--- src/rtl/fsm_cpu.sv ---
// CPU-side sender of a 4-phase send/ack link: pushes dado_cpu onto dado_t whenever it differs from the last accepted word.
// Optional ack timeout with an ERR state is enabled by defining FSM_CPU_ACK_TIMEOUT_EN.
module fsm_cpu #(
    parameter int DATA_W      = 2,
    parameter int SYNC_STAGES = 2,
    parameter int TIMEOUT_CYC = 64
) (
    input  logic              clock,
    input  logic              reset,
    input  logic [DATA_W-1:0] dado_cpu,
    input  logic [1:0]        ack,
    output logic [1:0]        send,
    output logic [DATA_W-1:0] dado_t
);

    typedef enum logic [1:0] {
        IDLE = 2'b00,
        REQ  = 2'b01,
        REL  = 2'b10,
        ERR  = 2'b11
    } state_t;

    localparam logic [1:0] SEND_IDLE = 2'b00;
    localparam logic [1:0] SEND_REQ  = 2'b01;
    localparam logic [1:0] SEND_REL  = 2'b10;
    localparam logic [1:0] SEND_ERR  = 2'b11;

    if (SYNC_STAGES < 2 || TIMEOUT_CYC < 1) begin : g_bad_params
        $error("fsm_cpu: SYNC_STAGES must be >= 2 and TIMEOUT_CYC >= 1");
    end

    state_t                        state_q, state_d;
    logic [1:0]                    send_q, send_d;
    logic [DATA_W-1:0]             dado_t_q, dado_t_d;
    logic [DATA_W-1:0]             last_sent_q, last_sent_d;
    logic                          retry_q, retry_d;
    logic [SYNC_STAGES-1:0][1:0]   sync_q, sync_d;
    logic [1:0]                    ack_s;
    logic                          timeout;

`ifdef FSM_CPU_ACK_TIMEOUT_EN
    localparam int CNT_W = (TIMEOUT_CYC > 1) ? $clog2(TIMEOUT_CYC) : 1;
    logic [CNT_W-1:0] cnt_q, cnt_d;
    assign timeout = (state_q == REQ || state_q == REL) && (cnt_q == CNT_W'(TIMEOUT_CYC - 1));
`else
    assign timeout = 1'b0;
`endif

    assign sync_d = {sync_q[SYNC_STAGES-2:0], ack};
    assign ack_s  = sync_q[SYNC_STAGES-1];
    assign send   = send_q;
    assign dado_t = dado_t_q;

    always_comb begin
        state_d     = state_q;
        send_d      = send_q;
        dado_t_d    = dado_t_q;
        last_sent_d = last_sent_q;
        retry_d     = retry_q;

        case (state_q)
            IDLE: begin
                if (dado_cpu != last_sent_q) begin
                    dado_t_d = dado_cpu;
                    send_d   = SEND_REQ;
                    state_d  = REQ;
                end
            end
            REQ: begin
                if (ack_s == 2'b01) begin
                    last_sent_d = dado_t_q;
                    retry_d     = 1'b0;
                    send_d      = SEND_REL;
                    state_d     = REL;
                end else if (ack_s[1]) begin
                    retry_d = 1'b1;
                    send_d  = SEND_REL;
                    state_d = REL;
                end
            end
            REL: begin
                if (ack_s == 2'b00) begin
                    send_d  = retry_q ? SEND_REQ : SEND_IDLE;
                    state_d = retry_q ? REQ : IDLE;
                end
            end
            default: begin
                // ERR leaves last_sent alone so the same word is offered again from IDLE.
                if (ack_s == 2'b00) begin
                    send_d  = SEND_IDLE;
                    state_d = IDLE;
                end
            end
        endcase

        // A genuine ack on the deadline cycle wins over the timeout.
        if (timeout && state_d == state_q) begin
            send_d  = SEND_ERR;
            state_d = ERR;
        end
    end

`ifdef FSM_CPU_ACK_TIMEOUT_EN
    always_comb begin
        cnt_d = cnt_q + CNT_W'(1);
        if (state_d != state_q) begin
            cnt_d = '0;
        end
    end
`endif

    always_ff @(posedge clock) begin
        if (!reset) begin
            state_q     <= IDLE;
            send_q      <= SEND_IDLE;
            dado_t_q    <= '0;
            last_sent_q <= '0;
            retry_q     <= 1'b0;
            sync_q      <= '0;
`ifdef FSM_CPU_ACK_TIMEOUT_EN
            cnt_q       <= '0;
`endif
        end else begin
            state_q     <= state_d;
            send_q      <= send_d;
            dado_t_q    <= dado_t_d;
            last_sent_q <= last_sent_d;
            retry_q     <= retry_d;
            sync_q      <= sync_d;
`ifdef FSM_CPU_ACK_TIMEOUT_EN
            cnt_q       <= cnt_d;
`endif
        end
    end

endmodule

--- config.mk ---
export PLATFORM = asap7
export DESIGN_NAME = fsm_cpu
export DESIGN_NICKNAME = d
export VERILOG_FILES = /design/src/rtl/fsm_cpu.sv
export SDC_FILE = /design/constraint.sdc
export NUM_CORES = 1
export LEC_CHECK = 0
export ABC_AREA = 1
export BUFFER_PORTS_ARGS = -buffer_cell BUFx2_ASAP7_75t_R
export CAP_MARGIN = 25
export CORE_AREA = 1 1 5.1 5.3
export CORNER = TC
export DETAILED_ROUTE_END_ITERATION = 16
export DIE_AREA = 0 0 6.1 6.3
export PLACE_DENSITY = 0.76
export SLEW_MARGIN = 40
export SYNTH_ARGS = -nofsm -noshare
export SYNTH_HDL_FRONTEND = slang
export SYNTH_SLANG_ARGS = --single-unit
--- constraint.sdc ---
# times in ps, capacitances in fF
create_clock -name clock -period 155 [get_ports clock]
set_input_delay 15.5 -clock clock [delete_from_list [all_inputs] [get_ports clock]]
set_output_delay 15.5 -clock clock [all_outputs]
set_load 5 [all_outputs]
==> results of run 1 <==
-- through the flow --
step                      TNS [ps]   util  total power, W  instance area [sq um]  instances
after floorplan              -99.0      -        0.000135                   7.36         53
after global placement       -89.0  0.554        0.000143                   9.08         94
after detailed placement     -97.5  0.554        0.000144                   9.08         94
after CTS                    -96.7  0.611        0.000202                   10.0        103
after global routing          -142  0.621        0.000210                   10.2        104
final                        -99.3  0.621        0.000204                   10.2        104
-- layout make-up --
cell class / count / share of cell area
sequential: 11 / 0.316
multi-input combinational: 30 / 0.336
timing repair buffer: 19 / 0.179
inverter: 10 / 0.0544
clock buffer: 4 / 0.0286
tap: 30 / 0.0858
-- sequential cells by signal, indices dropped and copies added (netlist names) --
name	count
dado_t	2
last_sent_q	2
sync_d	2
send	2
retry_q	1
ack_s	2
-- power by group through the flow --
stage	Combinational [W]	Sequential, W	Clock [W]
6_report	0.0000568	0.0000942	0.0000527
5_1_grt	0.0000592	0.0000943	0.0000564
4_1_cts	0.0000542	0.0000943	0.0000531
3_5_place_dp	0.0000472	0.0000969	0
3_3_place_gp	0.0000466	0.0000968	0
2_1_floorplan	0.0000379	0.0000969	0
-- worst min path at each step --
| stage | startpoint | end | depth (start not counted) |
|---|---|---|---|
| 6_report | reset | send[1]$_SDFFE_PN0P_ | 2 |
| 5_1_grt | reset | send[1]$_SDFFE_PN0P_ | 2 |
| 4_1_cts | reset | send[1]$_SDFFE_PN0P_ | 2 |
| 3_5_place_dp | ack[0] | sync_d[2]$_SDFF_PN0_ | 2 |
| 3_3_place_gp | ack[0] | sync_d[2]$_SDFF_PN0_ | 2 |
| 2_1_floorplan | ack[0] | sync_d[2]$_SDFF_PN0_ | 1 |
-- layout by cell type (no fill, tap or decap) --
master    synthesis  final
NOR2x2            3      3
AND3x2            1      1
XOR2x2            2      2
NOR2x1            3      3
INVx2             1      3
OA21x2            2      2
AO21x1            2      2
NAND2x2           2      2
INVx4             1      1
BUFx4f            0      1
AOI21x1           6      6
BUFx3             0      7
AOI211x1          1      1
AND2x2            4      4
DFFHQNx1         11     10
DFFHQNx2          0      1
INVx3             0      1
OAI21x1           2      2
INVx1             8      5
BUFx2             1     11
AND3x1            1      1
BUFx6f            1      4
NAND2x1           1      1
-- cell usage after synthesis --
cell      count  area, sq um
BUFx2         1       0.0729
NAND2x1       1       0.0875
AND2x2        4        0.350
BUFx6f        1        0.146
NOR2x2        3        0.437
NAND2x2       2        0.292
OAI21x1       2        0.233
AOI21x1       6        0.700
INVx2         1       0.0583
OA21x2        2        0.204
AO21x1        2        0.175
NOR2x1        3        0.262
INVx1         8        0.350
AND3x1        1       0.0875
INVx4         1       0.0875
XOR2x2        2        0.321
DFFHQNx1     11         3.21
AND3x2        1        0.102
AOI211x1      1        0.175
-- worst max-delay path: cells and delay by family (launching register included) --
| kind | cells | cell delay [ps] |
|---|---|---|
| flip-flops | 1 | 79 |
| buffers and inverters | 2 | 37 |
-- layer usage --
metal,share of wire,wire (microns),up-vias,GRT usage
M7,0,0,-,0
M6,0,0,0,0
M5,0.030,3,0,0.0218
M4,0.090,9,7,0.0229
M3,0.51,51,19,0.0765
M2,0.35,35,236,0.0689
M1,-,-,204,-
-- cell families (layout without fill, tap and decap cells) --
family	count (synthesis)	in the layout	synth area share
simple gates	15	15	0.220
xor+xnor	2	2	0.0437
buf+inv	12	33	0.0972
compound gates	13	13	0.202
flops	11	11	0.437
-- what timing repair did --
action,CTS,global route
resized for setup,12,3
hold endpoints to repair,2,0
setup buffers,3,1
pin swaps,2,1
endpoints found under the setup margin,10,10
hold buffers,2,0
==> reports/results.txt, run 1 <==
clock share of power = 0.259
wire per inst = 0.962 microns
fin nets = 81
critical path, cell by cell = INVx4 -> BUFx6f
Worst Path Required = 140 ps
Netlist cell types = 19
reg2reg path depth = 4
P&R area growth vs syn = 38.7%
Reg clk slew, reported paths = 20 ps
Final HPWL DP = 83.9 microns
largest net degree at the start of global routing = 8
net switching power = 0.0000598 W
critical path's slowest cell = DFFHQNx2
CTS Buffer Depth = 2
DRT iter0 DRCs = 2
RSZ-0062 raised after global routing = yes
Clock Sinks = 11
area taken by multi-input logic gates = 3.43 sq um
worst-path maximum fanout = 5
period utilization = 1.12
Max-Cap Viols = 0
Row Count = 15
Int Pwr = 0.000144 W
DR vias = 466
clock root cell = BUFx2
htree depth = 1
DR pass1 iterations = 2
Max Clk Rate = 5780 MHz
final critical-path required period = 173 ps
effective utilization at floorplan = 0.448
worst setup margin = -18.0 ps
CTS tree = done
DRT Wirelength = 100 microns
I/O pins = 10
critical path startpoint = send[1]$_SDFFE_PN0P_
vias per std cell = 4.48
Num CTS Buffers = 3
die area = 38.4 sq um
r2r startpoint = send[1]$_SDFFE_PN0P_
Switching Share = 0.293
Hold Crit Class = in -> reg
R2R Setup Slk = -17 ps
first-pass GRT wire length = 182 microns
Setup crit end kind = output port
cell count after synthesis = 53
YS warnings = 1
failing checks = setup timing
pre-CTS WS = -23.8 ps
Die Wd = 6.10 microns
# setup viols final = 8
Worst-Skew Late Latency = 39 ps
GPL Wtd Cong = 0.491
# DRC = 0
hold slack = 2.78 ps
register area = 3.22 sq um
peak supply drop = 0.00396 V
sequential area share after synthesis = 0.437
Synth Net Count = 59
CP endpoint = send[1]
Hold Fails Final Rpt = 0
Chip Height = 6.30 microns
Total GRT Usage = 0.0387
Slew Viols, Final = 0
kind of critical path = reg -> out
Slew Limit Headroom = 0.855
Worst-Margin Slew = 46.2 ps
crit path launch type = flop
antenna-violating nets left = 0
GRT overflow = 0
Synth Area per Inst = 0.139 sq um
core area = 16.4 sq um
Ant. Diodes = 0
power density cells = 20000 nW/um^2
Seq pwr share = 0.463
vias in the first global route = 483
FF+latch count, synth = 11
combinational power share = 0.279
Critical Path Max Stage Delay = 79 ps
leakage power = 9.20 nW
status = finished with violations
Reg-to-Reg End = dado_t[1]$_SDFFE_PN0P_
input/output buffers = 9
fill count = 88
Final Skew = 2.20 ps
Cell Area, Synth = 7.35 sq um
crit path DAT = 158 ps
share of cells above drive strength 1 = 0.581
Note: power is estimated with default switching activity, not from simulation.
==> run 2, diff against run 1 <==
CTS_BUF_LIST = BUFx4_ASAP7_75t_R   (was not set)
==> run 2 against run 1 <==
  * The run still ends with setup timing unresolved
  * Sequential share of layout area is 1.7 points lower
  * Register-to-register slack barely moved
  * Critical path depth did not move
  * Die area unchanged
  * Largest cell class unchanged
==> reports/results.txt, run 2 (synthesis results as in run 1) <==
crit path DAT = 161 ps
GRT overflow = 0
critical path, cell by cell = INVx4 -> BUFx6f
RSZ-0062 raised after global routing = yes
R2R Setup Slk = -17 ps
Num CTS Buffers = 3
Chip Height = 6.30 microns
peak supply drop = 0.00460 V
Final HPWL DP = 83.9 microns
DRT Wirelength = 115 microns
Reg clk slew, reported paths = 15 ps
effective utilization at floorplan = 0.448
commonest non-fill, non-tap cell in the layout = BUFx3
worst-path maximum fanout = 4
# setup viols final = 8
crit path launch type = flop
Critical Path Max Stage Delay = 76 ps
clock root cell = BUFx4
Setup crit end kind = output port
first-pass GRT wire length = 204 microns
DR pass1 iterations = 2
core area = 16.4 sq um
# DRC = 0
DRT iter0 DRCs = 2
antenna-violating nets left = 0
Slew Viols, Final = 0
Total GRT Usage = 0.0429
DR vias = 485
Clock Sinks = 11
Row Count = 15
depth of the worst hold-timing path = 3
largest net degree at the start of global routing = 8
pre-CTS WS = -23.8 ps
Worst-Skew Late Latency = 47 ps
P&R area growth vs syn = 46.4%
I/O pins = 10
failing checks = setup timing
Hold Fails Final Rpt = 0
Worst-Margin Slew = 43.3 ps
Max Clk Rate = 5670 MHz
die area = 38.4 sq um
leakage power = 10.2 nW
critical path's slowest cell = DFFHQNx2
input/output buffers = 9
kind of critical path = reg -> out
share of cells above drive strength 1 = 0.608
Bufs and invs on worst path = 2
Final Skew = 1.52 ps
status = finished with violations
TNS Setup = -93.7 ps
Hold Crit Class = in -> reg
Slew Limit Headroom = 0.865
delay-heaviest family, CP = flip-flops
CTS Buffer Depth = 2
Max-Cap Viols = 0
period utilization = 1.14
GPL Wtd Cong = 0.491
fin nets = 86
wire per inst = 1.06 microns
power density cells = 21400 nW/um^2
fill count = 79
reg2reg path depth = 4
vias per std cell = 4.45
CTS tree = done
WP depth = 2
vias in the first global route = 514
worst setup margin = -21.4 ps
fin util = 0.656
Worst Path Required = 140 ps
Die Wd = 6.10 microns
highest-count cells in the layout ignoring fill and taps = BUFx3 (11), DFFHQNx1 (10), BUFx2 (8), AOI21x1 (6)
final critical-path required period = 176 ps
Ant. Diodes = 0
htree depth = 1
run 2: changes by cell type in the layout (fill, tap and decap cells not counted), sizes merged:
cell,previous run,this run
BUF,23,28
run 2: final cells by class:
type | instances | area (sq um) | area share
timing repair buffer | 24 | 2.27 | 0.211
tap | 30 | 0.875 | 0.0813
sequential | 11 | 3.22 | 0.299
multi-input combinational | 30 | 3.43 | 0.318
inverter | 10 | 0.554 | 0.0515
clock buffer | 4 | 0.408 | 0.0379
run 2: timing repair:
item                                   CTS  global route
setup endpoints to repair               10            10
endpoints found under the hold margin    6             0
hold buffers                             3             0
pin swaps                                3             1
setup buffers                            6             2
resized for setup                       14             2
run 2: report_power, final:
group	internal, W	total [W]	switching (W)
clock network	0.0000460	0.0000729	0.0000269
logic	0.0000314	0.0000631	0.0000317
registers	0.0000913	0.0000946	0.00000331
run 2: final timing paths:
path | from | endpoint
worst min-delay path | ack[0] | sync_d[2]$_SDFF_PN0_
worst min register to register | sync_d[3]$_SDFF_PN0_ | ack_s[1]$_SDFF_PN0_
worst max-delay path | send[1]$_SDFFE_PN0P_ | send[1]
worst max register to register | send[1]$_SDFFE_PN0P_ | dado_t[1]$_SDFFE_PN0P_
run 2: worst register-to-register path: stages, from the launching register on:
cell and delay [ps]:
DFFHQNx2 76, NAND2x2 23, AOI21x1 21, AND2x2 30, NOR2x2 10
run 2: through the flow:
stage | total power (W) | instances | hold slack [ps] | cell area, sq um
2_1_floorplan | 0.000135 | 53 | 21.5 | 7.36
5_1_grt | 0.000237 | 109 | 2.31 | 10.8
6_report | 0.000231 | 109 | 3.66 | 10.8
4_1_cts | 0.000226 | 107 | 3.87 | 10.5
3_3_place_gp | 0.000143 | 94 | 38.2 | 9.08
3_5_place_dp | 0.000144 | 94 | 38.6 | 9.08
run 2: routing by layer:
metal / vias to the layer above / wire (microns) / track usage / share of wire
M1: 214 / - / - / -
M2: 247 / 42 / 0.0791 / 0.37
M3: 17 / 60 / 0.0838 / 0.52
M4: 7 / 8 / 0.0264 / 0.070
M5: 0 / 3 / 0.0218 / 0.026
M6: 0 / 0 / 0 / 0
M7: - / 0 / 0 / 0
==> run 3, diff against run 2 <==
ABC_AREA = not set   (was 1)
PLACE_DENSITY = 0.77   (was 0.76)
RECOVER_POWER = 100   (was not set)
==> run 3 against run 2 <==
  * The flow still finishes with violations (setup timing)
  * Cell area up 10%
  * Register-to-register slack got worse by 8 ps
  * Combinational power hardly changed
  * Maximum frequency decreased by 5.5%
  * Clock skew is 0.15 ps lower
  * Sequential share of layout area fell by 2.9 points
  * Critical endpoint is now send[0]
  * Largest power group unchanged
==> reports/results.txt, run 3 <==
status = finished with violations
failing checks = setup timing
highest-count cells in the layout ignoring fill and taps = BUFx3 (13), DFFHQNx1 (11), INVx1 (8), BUFx2 (8), BUFx6f (7)
register area = 3.21 sq um
most area-hungry cell type in the Yosys netlist = DFFHQNx1
commonest non-fill, non-tap cell in the layout = BUFx3
reg2reg path depth = 5
Routed M2 length = 56 microns
r2r startpoint = send[1]$_SDFFE_PN0P_
Max-Cap Viols = 0
# placed instances = 99
Netlist cell types = 20
Synth Net Count = 58
Final Skew = 1.37 ps
Ant. Diodes = 0
P&R area growth vs syn = 58.3%
# DRC = 0
Worst-Skew Late Latency = 47 ps
DR pass1 iterations = 2
cell count after synthesis = 52
Cell Area, Synth = 7.48 sq um
Total GRT Usage = 0.0520
period utilization = 1.20
fill count = 80
power density cells = 19400 nW/um^2
Hold Path Sink = sync_d[2]$_SDFF_PN0_
Max Clk Rate = 5360 MHz
worst setup margin = -31.6 ps
Final Instance Count excl. Fillers = 115
Setup crit end kind = output port
vias in the first global route = 585
final critical-path required period = 187 ps
M3 wire length = 72 microns
clock root cell = BUFx4
DRT iter0 DRCs = 4
core area = 16.4 sq um
# setup viols final = 9
Slew Viols, Final = 0
GPL Wtd Cong = 0.483
R2R Setup Slk = -24 ps
fin util = 0.722
Top FF cell, synth = DFFHQNx1
Row Count = 15
kind of critical path = reg -> out
I/O pins = 10
peak supply drop = 0.00487 V
dominant cells by area after synthesis = DFFHQNx1 (43%), OA211x2 (7.8%), XNOR2x2 (6.4%), AND2x2 (5.8%), INVx1 (5.3%)
area taken by multi-input logic gates = 3.47 sq um
die area = 38.4 sq um
GRT overflow = 0
Slew Limit Headroom = 0.855
FFs w/ async S/R, synth = 0
critical path's slowest cell = DFFHQNx1
hold slack = 3.19 ps
M4 wire len = 13 microns
Worst-Margin Slew = 46.4 ps
Reg clk slew, reported paths = 15 ps
CTS tree = done
antenna-violating nets left = 0
largest net degree at the start of global routing = 10
Num CTS Buffers = 3
vias per std cell = 5.11
Clock Sinks = 11
DRT Wirelength = 145 microns
Critical Path Max Stage Delay = 58 ps
CTS Buffer Depth = 2
FF+latch count, synth = 11
crit path launch type = flop
HP Start = ack[0]
YS warnings = 1
Reg-to-Reg End = dado_t[1]$_SDFFE_PN0P_
crit path DAT = 171 ps
RSZ-0062 raised after global routing = yes
Worst Path Required = 140 ps
Synth Area per Inst = 0.144 sq um
DR vias = 588
critical path, cell by cell = INVx2 -> BUFx6f -> BUFx6f -> BUFx12f
leakage power = 12.4 nW
Commonest cells post-synth = DFFHQNx1 (11), INVx1 (9), AND2x2 (5), OA211x2 (5), XNOR2x2 (3)
input/output buffers = 9
fin nets = 92
effective utilization at floorplan = 0.456
CP most frequent cell = BUFx6f
sequential area share after synthesis = 0.429
Hold Crit Class = in -> reg
wire per inst = 1.26 microns
first-pass GRT wire length = 245 microns
Die Wd = 6.10 microns
count leader, synth = DFFHQNx1
depth of the worst hold-timing path = 3
Final HPWL DP = 92.2 microns
worst-path maximum fanout = 2
htree depth = 1
share of cells above drive strength 1 = 0.647
Yosys top cell area share = 0.429
Chip Height = 6.30 microns
Hold Fails Final Rpt = 0
[run 3: kinds of logic (layout without fill, tap and decap cells)]
logic type | Yosys count | after routing | synth area share
AO/OA/AOI/OAI | 13 | 13 | 0.228
XOR/XNOR | 3 | 3 | 0.0643
buffers and inverters | 12 | 45 | 0.115
flip-flops | 11 | 11 | 0.429
AND/OR/NAND/NOR | 13 | 13 | 0.164
[run 3: power breakdown]
group	internal [W]	switching, W	total, W	leakage (nW)
Clock	0.0000460	0.0000276	0.0000736	0.477
Sequential	0.0000903	0.00000330	0.0000936	2.47
Combinational	0.0000375	0.0000255	0.0000630	9.49
[run 3: worst max path at each step]
| stage | startpoint | end | slack, ps | depth (start not counted) |
|---|---|---|---|---|
| 4_1_cts | send[0]$_SDFFE_PN0P_ | send[0] | -32 | 4 |
| 3_5_place_dp | send[1]$_SDFFE_PN0P_ | dado_t[1]$_SDFFE_PN0P_ | -17 | 4 |
| 6_report | send[0]$_SDFFE_PN0P_ | send[0] | -32 | 4 |
| 5_1_grt | send[0]$_SDFFE_PN0P_ | send[0] | -36 | 4 |
| 2_1_floorplan | send[0]$_SDFFE_PN0P_ | last_sent_q[0]$_SDFFE_PN0P_ | -25 | 3 |
| 3_3_place_gp | send[1]$_SDFFE_PN0P_ | last_sent_q[0]$_SDFFE_PN0P_ | -16 | 4 |
[run 3: what timing repair did]
item | CTS | global route
setup buffers | 8 | 1
endpoints found under the hold margin | 3 | 0
hold buffers | 3 | 0
setup endpoints to repair | 10 | 10
resized for setup | 17 | 4
pin swaps | 1 | 0
[run 3: layout make-up]
| class | instances | area share |
|---|---|---|
| Timing Repair Buffer | 30 | 0.276 |
| Clock buffer | 4 | 0.0345 |
| Sequential cell | 11 | 0.271 |
| Multi-Input combinational cell | 29 | 0.293 |
| Inverter | 11 | 0.0517 |
| Tap cell | 30 | 0.0739 |
[run 3: layer usage]
layer | vias to the layer above | GRT usage | part of all wire
M5 | 0 | 0.0185 | 0.021
M2 | 316 | 0.110 | 0.39
M7 | - | 0 | 0
M4 | 7 | 0.0298 | 0.090
M3 | 25 | 0.0985 | 0.50
M6 | 0 | 0 | 0
M1 | 240 | - | -
[run 3: worst max-delay path: cells and delay by family (launching register included)]
kind                   cells  cell delay, ps
flip-flops                 1              58
buffers and inverters      4              64
[run 3: stage by stage]
step | TNS [ps] | worst slack (ps) | total power (W) | cell area, sq um
6_report | -179 | -31.6 | 0.000230 | 11.8
5_1_grt | -208 | -36.1 | 0.000237 | 11.8
3_3_place_gp | -71.7 | -15.6 | 0.000139 | 9.65
3_5_place_dp | -78.5 | -16.7 | 0.000139 | 9.65
4_1_cts | -171 | -32.2 | 0.000226 | 11.6
2_1_floorplan | -91.4 | -25.4 | 0.000124 | 7.45
